==> src/rtl/kbd_event_fifo.sv <==
// PS/2 scan-byte decoder with typematic filter, press counter and event FIFO.
// Define KBD_EVENT_ASCII_EN to build the head-event ASCII lookup.
module kbd_event_fifo #(
  parameter int DEPTH = 8
) (
  input  logic       clk,
  input  logic       rst,
  input  logic       in_valid,
  input  logic [7:0] in_code,
  input  logic       out_ready,
  output logic       out_valid,
  output logic [7:0] out_code,
  output logic       out_break,
  output logic       out_ext,
  output logic [7:0] out_ascii,
  output logic       key_down,
  output logic [7:0] press_cnt,
  output logic       overflow
);

  localparam int AW = (DEPTH > 1) ? $clog2(DEPTH) : 1;
  localparam logic [AW:0] FULL = (AW + 1)'(DEPTH);

  typedef enum logic [1:0] {
    IDLE,
    BRK,
    EXT,
    EXT_BRK
  } state_t;

  state_t state, state_nxt;

  logic ev_vld;
  logic ev_brk;
  logic ev_ext;
  logic is_f0;
  logic is_e0;

  assign is_f0 = (in_code == 8'hF0);
  assign is_e0 = (in_code == 8'hE0);

  always_comb begin
    state_nxt = state;
    ev_vld    = 1'b0;
    ev_brk    = 1'b0;
    ev_ext    = 1'b0;
    if (in_valid) begin
      unique case (state)
        IDLE: begin
          unique case (1'b1)
            is_f0:   state_nxt = BRK;
            is_e0:   state_nxt = EXT;
            default: ev_vld = 1'b1;
          endcase
        end
        EXT: begin
          if (is_f0) begin
            state_nxt = EXT_BRK;
          end else begin
            ev_vld    = 1'b1;
            ev_ext    = 1'b1;
            state_nxt = IDLE;
          end
        end
        BRK: begin
          ev_vld    = 1'b1;
          ev_brk    = 1'b1;
          state_nxt = IDLE;
        end
        EXT_BRK: begin
          ev_vld    = 1'b1;
          ev_brk    = 1'b1;
          ev_ext    = 1'b1;
          state_nxt = IDLE;
        end
        default: state_nxt = IDLE;
      endcase
    end
  end

  always_ff @(posedge clk or posedge rst) begin
    if (rst) state <= IDLE;
    else     state <= state_nxt;
  end

  // Held key tracking and typematic filter
  logic [8:0] held;
  logic       held_hit;
  logic       is_rpt;
  logic       push;
  logic       press;

  assign held_hit = (held == {ev_ext, in_code});
  assign is_rpt   = ev_vld & ~ev_brk & key_down & held_hit;
  assign push     = ev_vld & ~is_rpt;
  assign press    = push & ~ev_brk;

  always_ff @(posedge clk or posedge rst) begin
    if (rst) begin
      held      <= '0;
      key_down  <= 1'b0;
      press_cnt <= '0;
    end else if (press) begin
      held      <= {ev_ext, in_code};
      key_down  <= 1'b1;
      press_cnt <= press_cnt + 8'd1;
    end else if (push && held_hit) begin
      key_down  <= 1'b0;
    end
  end

  // Event FIFO: {ext, break, code}
  logic [9:0]    mem [DEPTH];
  logic [AW-1:0] wr_ptr;
  logic [AW-1:0] rd_ptr;
  logic [AW:0]   cnt;
  logic          full;
  logic          pop;
  logic          wr_en;
  logic [9:0]    head;

  assign full      = (cnt == FULL);
  assign out_valid = (cnt != '0);
  assign pop       = out_valid & out_ready;
  assign wr_en     = push & (~full | pop);

  always_ff @(posedge clk) begin
    if (wr_en) mem[wr_ptr] <= {ev_ext, ev_brk, in_code};
  end

  always_ff @(posedge clk or posedge rst) begin
    if (rst) begin
      wr_ptr   <= '0;
      rd_ptr   <= '0;
      cnt      <= '0;
      overflow <= 1'b0;
    end else begin
      if (wr_en) wr_ptr <= wr_ptr + 1'b1;
      if (pop)   rd_ptr <= rd_ptr + 1'b1;
      unique case ({wr_en, pop})
        2'b10:   cnt <= cnt + 1'b1;
        2'b01:   cnt <= cnt - 1'b1;
        default: cnt <= cnt;
      endcase
      if (push && full && !pop) overflow <= 1'b1;
    end
  end

  assign head      = mem[rd_ptr];
  assign out_code  = out_valid ? head[7:0] : 8'h00;
  assign out_break = out_valid & head[8];
  assign out_ext   = out_valid & head[9];

`ifdef KBD_EVENT_ASCII_EN
  logic [7:0] asc;

  always_comb begin
    asc = 8'h00;
    unique case (out_code)
      8'h1C: asc = 8'h61;
      8'h32: asc = 8'h62;
      8'h21: asc = 8'h63;
      8'h23: asc = 8'h64;
      8'h24: asc = 8'h65;
      8'h2B: asc = 8'h66;
      8'h34: asc = 8'h67;
      8'h33: asc = 8'h68;
      8'h43: asc = 8'h69;
      8'h3B: asc = 8'h6A;
      8'h42: asc = 8'h6B;
      8'h4B: asc = 8'h6C;
      8'h3A: asc = 8'h6D;
      8'h31: asc = 8'h6E;
      8'h44: asc = 8'h6F;
      8'h4D: asc = 8'h70;
      8'h15: asc = 8'h71;
      8'h2D: asc = 8'h72;
      8'h1B: asc = 8'h73;
      8'h2C: asc = 8'h74;
      8'h3C: asc = 8'h75;
      8'h2A: asc = 8'h76;
      8'h1D: asc = 8'h77;
      8'h22: asc = 8'h78;
      8'h35: asc = 8'h79;
      8'h1A: asc = 8'h7A;
      8'h45: asc = 8'h30;
      8'h16: asc = 8'h31;
      8'h1E: asc = 8'h32;
      8'h26: asc = 8'h33;
      8'h25: asc = 8'h34;
      8'h2E: asc = 8'h35;
      8'h36: asc = 8'h36;
      8'h3D: asc = 8'h37;
      8'h3E: asc = 8'h38;
      8'h46: asc = 8'h39;
      8'h29: asc = 8'h20;
      8'h5A: asc = 8'h0D;
      default: asc = 8'h00;
    endcase
  end

  assign out_ascii = out_ext ? 8'h00 : asc;
`else
  assign out_ascii = 8'h00;
`endif

endmodule

==> config.mk <==
export PLATFORM = ihp-sg13g2
export DESIGN_NAME = kbd_event_fifo
export DESIGN_NICKNAME = d
export VERILOG_FILES = /design/src/rtl/kbd_event_fifo.sv
export SDC_FILE = /design/constraint.sdc
export NUM_CORES = 1
export LEC_CHECK = 0
export BUFFER_PORTS_ARGS = -buffer_cell sg13g2_buf_2
export CORE_ASPECT_RATIO = 0.75
export CORE_UTILIZATION = 40
export CTS_CLUSTER_SIZE = 5
export DETAILED_ROUTE_END_ITERATION = 8
export MAX_ROUTING_LAYER = Metal4
export SLEW_MARGIN = 20
export SYNTH_ARGS = -nofsm -noshare
export SYNTH_HDL_FRONTEND = slang
export SYNTH_SLANG_ARGS = --single-unit
==> constraint.sdc <==
create_clock -name clk -period 2.65 [get_ports clk]
set_input_delay 0 -clock clk [delete_from_list [all_inputs] [get_ports clk]]
set_output_delay 0 -clock clk [all_outputs]
set_load 0.05 [all_outputs]
==> results.md, run 1 <==
* Status: finished, violations left
* Violated checks: fanout limit
* Area of the core at ~0.024 mm2
* Worst EP required at approximately 2.8 ns
* Slowest-stage cell, CP: a221oi_1
* Cell total after placement at between 500 and 600
* Fin crit share at 86.4%
* Gpl congestion at 0.563
* Tap cell instance count at 0
* CP cell instances: nor4_2 -> nand4_1 -> a221oi_1 -> a21oi_2 -> buf_1 -> nand4_1 -> buf_1 -> mux2_1
* Bufs and invs on worst path at 2
* #FFs+latches synth at around 110
* Register area at 0.00544 mm2
* Global-route wire length before repair at between 20 and 30 mm
* Seq/Total Area, Yosys at 54.8%
* Detailed Place HPWL at ~12 mm
* Via density at 5.99
* Leak Pwr at 861 nW
* Vias after detailed routing at 3337
* Cell depth of the worst setup path at 8
* Die Y at roughly 170 um
* Max-Cap Viols at 0
* Initial antenna violation count at 0
* Distinct cells, synth at 33
* Max-slew headroom at 75.3%
* Worst-Margin Slew at 0.620 ns
* Die ar. at 0.0372 mm2
* Antenna Violating Nets Remaining at 0
* Number of port buffers at 32
* Dominant cell type by area after synthesis: dfrbpq_1
* Drt drc at 0
* Top FF cell, synth: dfrbpq_1
* RSZ-0062 raised after global routing: no
* H-tree depth at 4
* Power Density at 579 mW/mm2
* Share of the synthesized area in the top cell type at 54.8%
* CP Max Fanout at 6
* Share of cells above drive strength 1 at about 10%
* Final WL at 16.2 mm
* All-layer global routing usage at 8.41%
* CP peak stage delay at 0.45 ns
* Setup_tns at 0 ns
* Iter 0 DRT Violations at approximately 140
* Area growth syn-to-layout at 15.9%
* DRT Pass-1 Iters at 4
* PostCTS Resize Cnt at 0
* Vias in the first global route at 3596
* IO Pins at 41
* Critical path arrival at approximately 2.5 ns
* Hold crit path type: input pin to asynchronous set/reset pin
* Clock slew seen by the registers of the worst setup and hold paths at roughly 0.030 ns
* Slew Limit Fails at 0
* Number of fill cells at 1321
* WL/cell at roughly 30 um
* WS Path Type: register to register
* Post-CTS Setup Bufs at 0
* Finished Core Util at 47.9%
* Clk buf depth at 2
* Worst Skew at 0.00242 ns
* Crit start category: register
* Fin. Hold Viols at 0
* Total grt overflow at 0
* # rows at 35
* Max Clk Rate at ~440 MHz
* Fin crit period at 2.29 ns
* Fin nets at 570
* Critical Path End Type: register
* CTS tree: done
* TritonCTS Sinks at 111
* Yosys warnings at 1
* Synth area leaders: dfrbpq_1 (55%), mux2_1 (16%), mux4_1 (7.7%), xnor2_1 (3.1%), buf_8 (2.1%)
* Initial core utilization at 41.3%
* # setup viols final at 0
* Multi-input logic area at 0.00390 mm2
* ANT cells at 0
* Clock latency on the worst-skew pair at 0.30 ns
* Worst Reg2Reg Path Length in Cells at 8
* Cts bufs inserted at 17
* Die width at 217 um
* Maximum vdd drop at ~0.0051 V
* Synth Instances at 421
* Max-fanout violation count at 1
* Mapped Area at 0.00992 mm2
* Final Non-Filler Cells at 557
* Post-Syn Area per Cell at 23.6 um2
* CP top delay family: compound AO/OA/AOI/OAI gates
* Largest net degree at the start of global routing at 17
* Clock root buffer: buf_8
==> cell usage in the layout, fill, tap and decap left out, drive strengths merged, types with 14 or more instances in the layout <==
cell / n
dfrbpq: 111
mux2: 90
buf: 86
tiehi: 80
xnor2: 21
nand2: 21
mux4: 20
nand4: 15
nand2b: 14
a21oi: 14
==> logic make-up (layout without fill, tap and decap cells) <==
group                     after synthesis  count (layout)  share of synthesized area, %
AOI/OAI and AO/OA                      25              25                          2.67
xor gates and xnor gates               23              23                          3.37
buffers and inverters                  56             106                          5.73
DFF                                   111             111                          54.8
muxes                                 110             110                          24.1
other                                   2              88                         0.146
and+or+nand+nor                        94              94                          9.13
==> Yosys cell counts, types with 4 or more instances <==
library cell / instances
buf_2: 10
nand4_1: 15
buf_8: 9
nor2_1: 7
and4_1: 4
inv_1: 10
xnor2_1: 21
o21ai_1: 4
mux4_1: 20
buf_1: 25
dfrbpq_1: 111
nand3_1: 7
and2_1: 7
nand2_1: 20
a21oi_1: 12
mux2_1: 90
nand2b_1: 14
nor3_1: 6
==> through the flow <==
step           hold WS, ns  instance area, um2  worst slack [ns]  total power, mW
3_3_place_gp         0.232               10600             0.594             5.29
2_1_floorplan        0.143               10500              1.20             4.91
3_5_place_dp         0.231               10600             0.451             5.33
6_report            0.0298               11500             0.361             6.66
4_1_cts             0.0202               11500             0.449             6.72
5_1_grt             0.0316               11500             0.223             6.95
==> sequential cells by signal, summed over array words and instances (netlist names) <==
signal,cells
cnt,4
held,9
key_down,1
mem,80
overflow,1
press_cnt,8
rd_ptr,3
state,2
wr_ptr,3
==> report_power, final <==
group | switching [mW] | total (mW) | internal, mW
sequential | 0.303 | 3.43 | 3.13
combinational | 0.889 | 1.87 | 0.978
clock | 0.459 | 1.36 | 0.904
total | 1.65 | 6.66 | 5.01
==> final timing paths <==
kind / to / slack (ns) / startpoint
hold / removal: held[5] / 0.03 / rst
min in group clk: overflow / 0.04 / out_ready
hold reg to reg: press_cnt[7] / 0.28 / press_cnt[7]
setup reg to reg: mem[3][5] / 0.36 / state[0]
max in group asynchronous: cnt[3] / 2.10 / rst
setup / recovery: mem[3][5] / 0.36 / state[0]
==> cell type report <==
cell class                 instances  share of cell area (%)
timing repair buffer              78                    6.17
sequential                       111                    47.3
tie                               88                    5.56
multi-input combinational        252                    33.9
clock inverter                     1                  0.0474
inverter                          10                   0.474
clock buffer                      17                    6.52
==> what timing repair did <==
action,in CTS,in global routing
hold buffers,9,0
setup endpoints to repair,0,0
hold endpoints to repair,15,0
==> per-layer routing <==
metal | share of wire [%] | routed length [um] | GRT usage (%)
Metal2 | 50 | 8110 | 13.8
Metal3 | 49 | 7950 | 10.6
Metal4 | 1.0 | 170 | 0
Metal5 | 0 | 0 | -
Power figures use the tool's default switching activity.
==> inputs of run 2 (changes only) <==
--- a/config.mk
+++ b/config.mk
@@ -10,6 +10,7 @@
 export CORE_UTILIZATION = 40
 export CTS_CLUSTER_SIZE = 5
 export DETAILED_ROUTE_END_ITERATION = 8
+export GPL_TIMING_DRIVEN = 0
 export MAX_ROUTING_LAYER = Metal4
 export SLEW_MARGIN = 20
 export SYNTH_ARGS = -nofsm -noshare
==> results.md, run 2 (synthesis results as in run 1) <==
* Die width at 217 um (unchanged)
* Cts bufs inserted at 17 (unchanged)
* Commonest non-fill, non-tap cell in the layout: dfrbpq_1
* IO Pins at 41 (unchanged)
* Largest net degree at the start of global routing at 17 (unchanged)
* Worst-Margin Slew at 0.467 ns (-0.153 ns)
* Finished Cell Area at 0.0119 mm2 (+3.9%)
* Hold crit path type: input pin to register
* Number of port buffers at 31 (-3.1%)
* Max-fanout violation count at 1 (unchanged)
* HP Start: in_code[5]
* Max-slew headroom at 81.4% (+6.1 points)
* Clock slew seen by the registers of the worst setup and hold paths at 0.03 ns (about the same)
* Critical path arrival at 2.49 ns (+0.02 ns)
* CTS tree: done
* # rows at 35 (unchanged)
* WL/cell at 31.0 um (+6.5%)
* Status: finished, violations left
* Hold path endpoint: mem[3][5]
* Max reg flops at 80 (unchanged)
* Tap cell instance count at 0 (unchanged)
* Slowest-stage cell, CP: dlygate4sd3_1
* All-layer global routing usage at 9.66% (+1.2 points)
* Worst Reg2Reg Path Length in Cells at 11 (+3)
* Biggest regs: mem x80, held x9, press_cnt x8
* Die Y at 171 um (unchanged)
* Worst Hold Depth at 3
* Reg2reg end: mem[4][5]
* Cell total after placement at 573 (+8.1%)
* Slew Limit Fails at 0 (unchanged)
* Fin. Hold Viols at 0 (unchanged)
* Fin crit share at 87.1% (+0.70 points)
* CP peak stage delay at 0.35 ns (-0.10 ns)
* Maximum vdd drop at 0.0125 V (+150%)
* Clock root buffer: buf_8
* Most used cell, CP: buf_1
* Clock latency on the worst-skew pair at 0.30 ns (about the same)
* Power Density at 570 mW/mm2 (-1.7%)
* Total grt overflow at 0 (unchanged)
* RSZ-0062 raised after global routing: no
* Most frequent cells in the layout: dfrbpq_1 (111), mux2_1 (90), tiehi (80)
* Leak Pwr at 833 nW (-3.3%)
* H-tree depth at 4 (unchanged)
* Drt drc at 0 (unchanged)
* Initial core utilization at 41.3% (unchanged)
* Gpl congestion at 0.563 (about the same)
* # setup viols final at 0 (unchanged)
* Post-Place Worst Slack at 0.370 ns (-0.0809 ns)
* Final WL at 18.6 mm (+14%)
* Worst EP required at 2.83 ns (about the same)
* Setup_tns at 0 ns (unchanged)
* Max Clk Rate at 433 MHz (-0.80%)
* Largest Register: mem
* Detailed Place HPWL at 14.6 mm (+17%)
* RR Startpoint: state[0]
* Iter 0 DRT Violations at 185 (+36%)
* TritonCTS Sinks at 111 (unchanged)
* Area growth syn-to-layout at 20.4%
* Area of the core at 0.0240 mm2 (unchanged)
* Flop2flop setup slack at 0.45 ns (+0.09 ns)
* DRT Pass-1 Iters at 4 (unchanged)
* PostCTS Resize Cnt at 0 (unchanged)
* Vias after detailed routing at 3532 (+5.8%)
* Critical Path End Type: register
* Final Non-Filler Cells at 598 (+7.4%)
* Number of fill cells at 1318 (-0.23%)
* Worst Skew at 0.00520 ns (+0.00278 ns)
* Die ar. at 0.0372 mm2 (unchanged)
* Clk buf depth at 2 (unchanged)
* WS Path Type: input pin to register
* Total power at 6.81 mW (+2.2%)
* Crit start category: input pin
* ANT cells at 0 (unchanged)
* Share of cells above drive strength 1 at 12.4% (+2.3 points)
* Global-route wire length before repair at 28.3 mm (+13%)
* Max-Cap Viols at 0 (unchanged)
* Fin crit period at 2.31 ns (+0.0185 ns)
* Initial antenna violation count at 0 (unchanged)
* DP Area at 0.0111 mm2 (+4.6%)
* Antenna Violating Nets Remaining at 0 (unchanged)
* Fin nets at 611 (+7.2%)
* Via density at 5.91 (-1.4%)
* Vias in the first global route at 3900 (+8.5%)
* CP Max Fanout at 8 (+2)
* Violated checks: fanout limit
* Worst setup margin at 0.343 ns (-0.0185 ns)
* CP cell instances: dlygate4sd3_1 -> buf_2 -> buf_2 -> buf_1 -> xnor2_1 -> nand4_1 -> nor4_2 -> a21oi_2 -> buf_8 -> buf_1 -> nand4_1 -> buf_8 -> buf_1 -> mux2_1
==> run 2: cell types whose count changed in the layout (fill, tap and decap cells not counted) <==
| cell | change |
|---|---|
| buf_2 | +7 |
| buf_1 | +25 |
| buf_8 | +9 |
| buf_4 | +2 |
| dlygate4sd3_1 | -2 |
==> run 2: layout make-up <==
class | count | area (um2) | area share, %
timing repair buffer | 73 | 650 | 5.44
clock inverter | 1 | 5.44 | 0.0456
sequential | 111 | 5440 | 45.5
multi-input combinational | 252 | 3900 | 32.6
inverter | 10 | 54.4 | 0.456
clock buffer | 17 | 749 | 6.27
buffer | 46 | 513 | 4.30
tie | 88 | 639 | 5.35
==> run 2: per-stage QoR <==
step | hold WS [ns] | utilization [%]
final | 0.00969 | 49.8
after detailed placement | 0.272 | 46.2
after global placement | 0.265 | 45.1
after global routing | 0.00286 | 49.8
after floorplan | 0.143 | -
after CTS | 0.000387 | 49.8
==> run 2: where the power goes <==
part	switching (mW)	internal [mW]	total, mW
Combinational	1.04	1.06	2.09
Sequential	0.218	3.13	3.34
Clock	0.468	0.905	1.37
Total	1.72	5.09	6.81
==> run 2: critical path, delay by kind of cell <==
family,cells,cell delay [ns]
buf+inv,8,1.34
compound gates,1,0.16
xor+xnor,1,0.14
simple gates,3,0.61
mux,1,0.24
==> run 2: layer usage <==
metal | wire length (um) | vias up | global-route usage, %
Metal4 | 326 | 0 | 0.0490
Metal5 | 0 | - | -
Metal1 | - | 1868 | -
Metal2 | 9330 | 1615 | 16.2
Metal3 | 8890 | 49 | 11.9
==> run 2: repair_timing <==
action	4_1_cts	5_1_grt
setup buffers	0	0
endpoints found under the hold margin	10	0
hold buffers	7	0
==> run 2: how the worst max path moves through the flow <==
stage | from | end
5_1_grt | in_code[7] | mem[2][5]
3_5_place_dp | in_code[5] | mem[1][9]
6_report | in_code[7] | mem[4][5]
3_3_place_gp | state[0] | mem[2][8]
4_1_cts | in_code[7] | mem[4][5]
2_1_floorplan | state[0] | mem[0][8]
==> inputs of run 3 (changes only) <==
--- a/config.mk
+++ b/config.mk
@@ -6,12 +6,16 @@
 export NUM_CORES = 1
 export LEC_CHECK = 0
 export BUFFER_PORTS_ARGS = -buffer_cell sg13g2_buf_2
+export CELL_PAD_IN_SITES_DETAIL_PLACEMENT = 0
+export CELL_PAD_IN_SITES_GLOBAL_PLACEMENT = 1
 export CORE_ASPECT_RATIO = 0.75
+export CORE_MARGIN = 20
 export CORE_UTILIZATION = 40
 export CTS_CLUSTER_SIZE = 5
 export DETAILED_ROUTE_END_ITERATION = 8
 export GPL_TIMING_DRIVEN = 0
 export MAX_ROUTING_LAYER = Metal4
+export PLACE_DENSITY_LB_ADDON = 0.1
 export SLEW_MARGIN = 20
 export SYNTH_ARGS = -nofsm -noshare
 export SYNTH_HDL_FRONTEND = slang
==> results.md, run 3 (synthesis results as in run 1) <==
* Multi-input logic area at 0.00390 mm2 (unchanged)
* Initial core utilization at 41.3% (unchanged)
* Area of the core at 0.0240 mm2 (unchanged)
* Fin. Hold Viols at 0 (unchanged)
* Number of port buffers at 31 (unchanged)
* Die ar. at 0.0391 mm2 (+5.3%)
* Iter 0 DRT Violations at 95 (-49%)
* Via density at 5.80 (-1.9%)
* Max Clk Rate at 433 MHz (about the same)
* Worst EP required at 2.83 ns (about the same)
* DRT Pass-1 Iters at 4 (unchanged)
* WL/cell at 30.8 um (-0.56%)
* Violated checks: fanout limit
* TritonCTS Sinks at 111 (unchanged)
* Fin crit period at 2.31 ns (+0.00216 ns)
* Cts bufs inserted at 17 (unchanged)
* Largest net degree at the start of global routing at 17 (unchanged)
* Setup_tns at 0 ns (unchanged)
* IO Pins at 41 (unchanged)
* Worst Skew at 0.00529 ns (+0.0000853 ns)
* Crit start category: input pin
* Post-Place Worst Slack at 0.381 ns (+0.0111 ns)
* Max-fanout violation count at 1 (unchanged)
* CP Max Fanout at 8 (unchanged)
* Final WL at 18.4 mm (-0.89%)
* Max-Cap Viols at 0 (unchanged)
* Clk buf depth at 2 (unchanged)
* Critical path arrival at 2.48 ns (about the same)
* Fin nets at 609 (-0.33%)
* Vias after detailed routing at 3454 (-2.2%)
* ANT cells at 0 (unchanged)
* RSZ-0062 raised after global routing: no
* Hold crit path type: input pin to register
* Post-CTS Setup Bufs at 0 (unchanged)
* Clock root buffer: buf_8
* Drt drc at 0 (unchanged)
* Biggest regs: mem x80, held x9, press_cnt x8
* Power Density at 570 mW/mm2 (about the same)
* Gpl congestion at 0.575 (+2.1%)
* Max reg flops at 80 (unchanged)
* # rows at 35 (unchanged)
* Worst setup margin at 0.341 ns (-0.00216 ns)
* Max-slew headroom at 81.3% (-0.12 points)
* Leak Pwr at 839 nW (+0.71%)
* Total grt overflow at 0 (unchanged)
* Clock latency on the worst-skew pair at 0.29 ns (about the same)
* Vias in the first global route at 3877 (-0.59%)
* Antenna Violating Nets Remaining at 0 (unchanged)
* DP Area at 0.0111 mm2 (unchanged)
* # setup viols final at 0 (unchanged)
* WS Path Type: input pin to register
* Worst-Margin Slew at 0.470 ns (+0.00296 ns)
* PostCTS Resize Cnt at 0 (unchanged)
* All-layer global routing usage at 9.03% (-0.63 points)
* Largest Register: mem
* Number of fill cells at 1313 (-0.38%)
* Clock slew seen by the registers of the worst setup and hold paths at 0.03 ns (about the same)
* Share of cells above drive strength 1 at 12.4% (+0.042 points)
* Tap cell instance count at 0 (unchanged)
* Register area at 0.00544 mm2 (unchanged)
* Initial antenna violation count at 0 (unchanged)
* Finished Cell Area at 0.0119 mm2 (-0.27%)
* Fin crit share at 87.1% (about the same)
* H-tree depth at 4 (unchanged)
* Critical Path End Type: register
* Area growth syn-to-layout at 20.1%
* Die Y at 176 um (+2.9%)
* Most frequent cells in the layout: dfrbpq_1 (111), mux2_1 (90), tiehi (80)
* Post-CTS Hold Buffers at 3 (-4)
* Global-route wire length before repair at 28.1 mm (-0.84%)
* Total power at 6.79 mW (-0.23%)
* Die width at 222 um (+2.3%)
* CTS tree: done
* Detailed Place HPWL at 14.5 mm (-1.3%)
* Status: finished, violations left
* Maximum vdd drop at 0.00562 V (-55%)
* Commonest non-fill, non-tap cell in the layout: dfrbpq_1
* Slew Limit Fails at 0 (unchanged)
[run 3: changes by cell type in the layout (fill, tap and decap cells not counted), sizes merged]
cell / change
dlygate4sd3: -2
[run 3: layout make-up]
class	instances	share of cell area, %
clock inverter	1	0.0457
multi-input combinational	252	32.7
tie	88	5.36
inverter	10	0.457
timing repair buffer	71	5.18
buffer	46	4.31
sequential	111	45.6
clock buffer	17	6.29
[run 3: final timing paths]
path | start | depth (start not counted) | to | slack (ns)
min in group asynchronous | rst | 3 | press_cnt[3] | 0.07
min reg2reg | press_cnt[7] | 1 | press_cnt[7] | 0.28
max reg2reg | state[0] | 11 | mem[0][0] | 0.44
min | in_code[6] | 3 | held[6] | 0.02
max | in_code[5] | 14 | mem[0][0] | 0.34
max in group asynchronous | rst | 5 | held[7] | 2.04
[run 3: report_power, final]
part / switching, mW / internal (mW) / total [mW]
clock network: 0.474 / 0.904 / 1.38
logic: 1.03 / 1.05 / 2.08
registers: 0.206 / 3.12 / 3.33
[run 3: metal layers]
metal,GRT usage [%],routed length [um]
Metal2,14.4,9190
Metal3,11.9,9110
Metal4,0,78
Metal5,-,0
[run 3: worst max-delay path, cell delays in order]
cell	delay, ns
dlygate4sd3_1	0.35
buf_2	0.08
buf_2	0.10
buf_1	0.20
xnor2_1	0.14
nand4_1	0.21
nor4_2	0.29
a21oi_2	0.16
buf_8	0.11
buf_1	0.14
nand4_1	0.11
buf_8	0.10
buf_1	0.28
mux2_1	0.24
[run 3: stage by stage]
step / hold WS (ns) / std cells / util [%]
4_1_cts: 0.000823 / 594 / 49.5
6_report: 0.0206 / 596 / 49.6
3_5_place_dp: 0.273 / 573 / 46.2
5_1_grt: 0.00775 / 596 / 49.6
3_3_place_gp: 0.268 / 538 / 45.1
2_1_floorplan: 0.143 / 507 / -
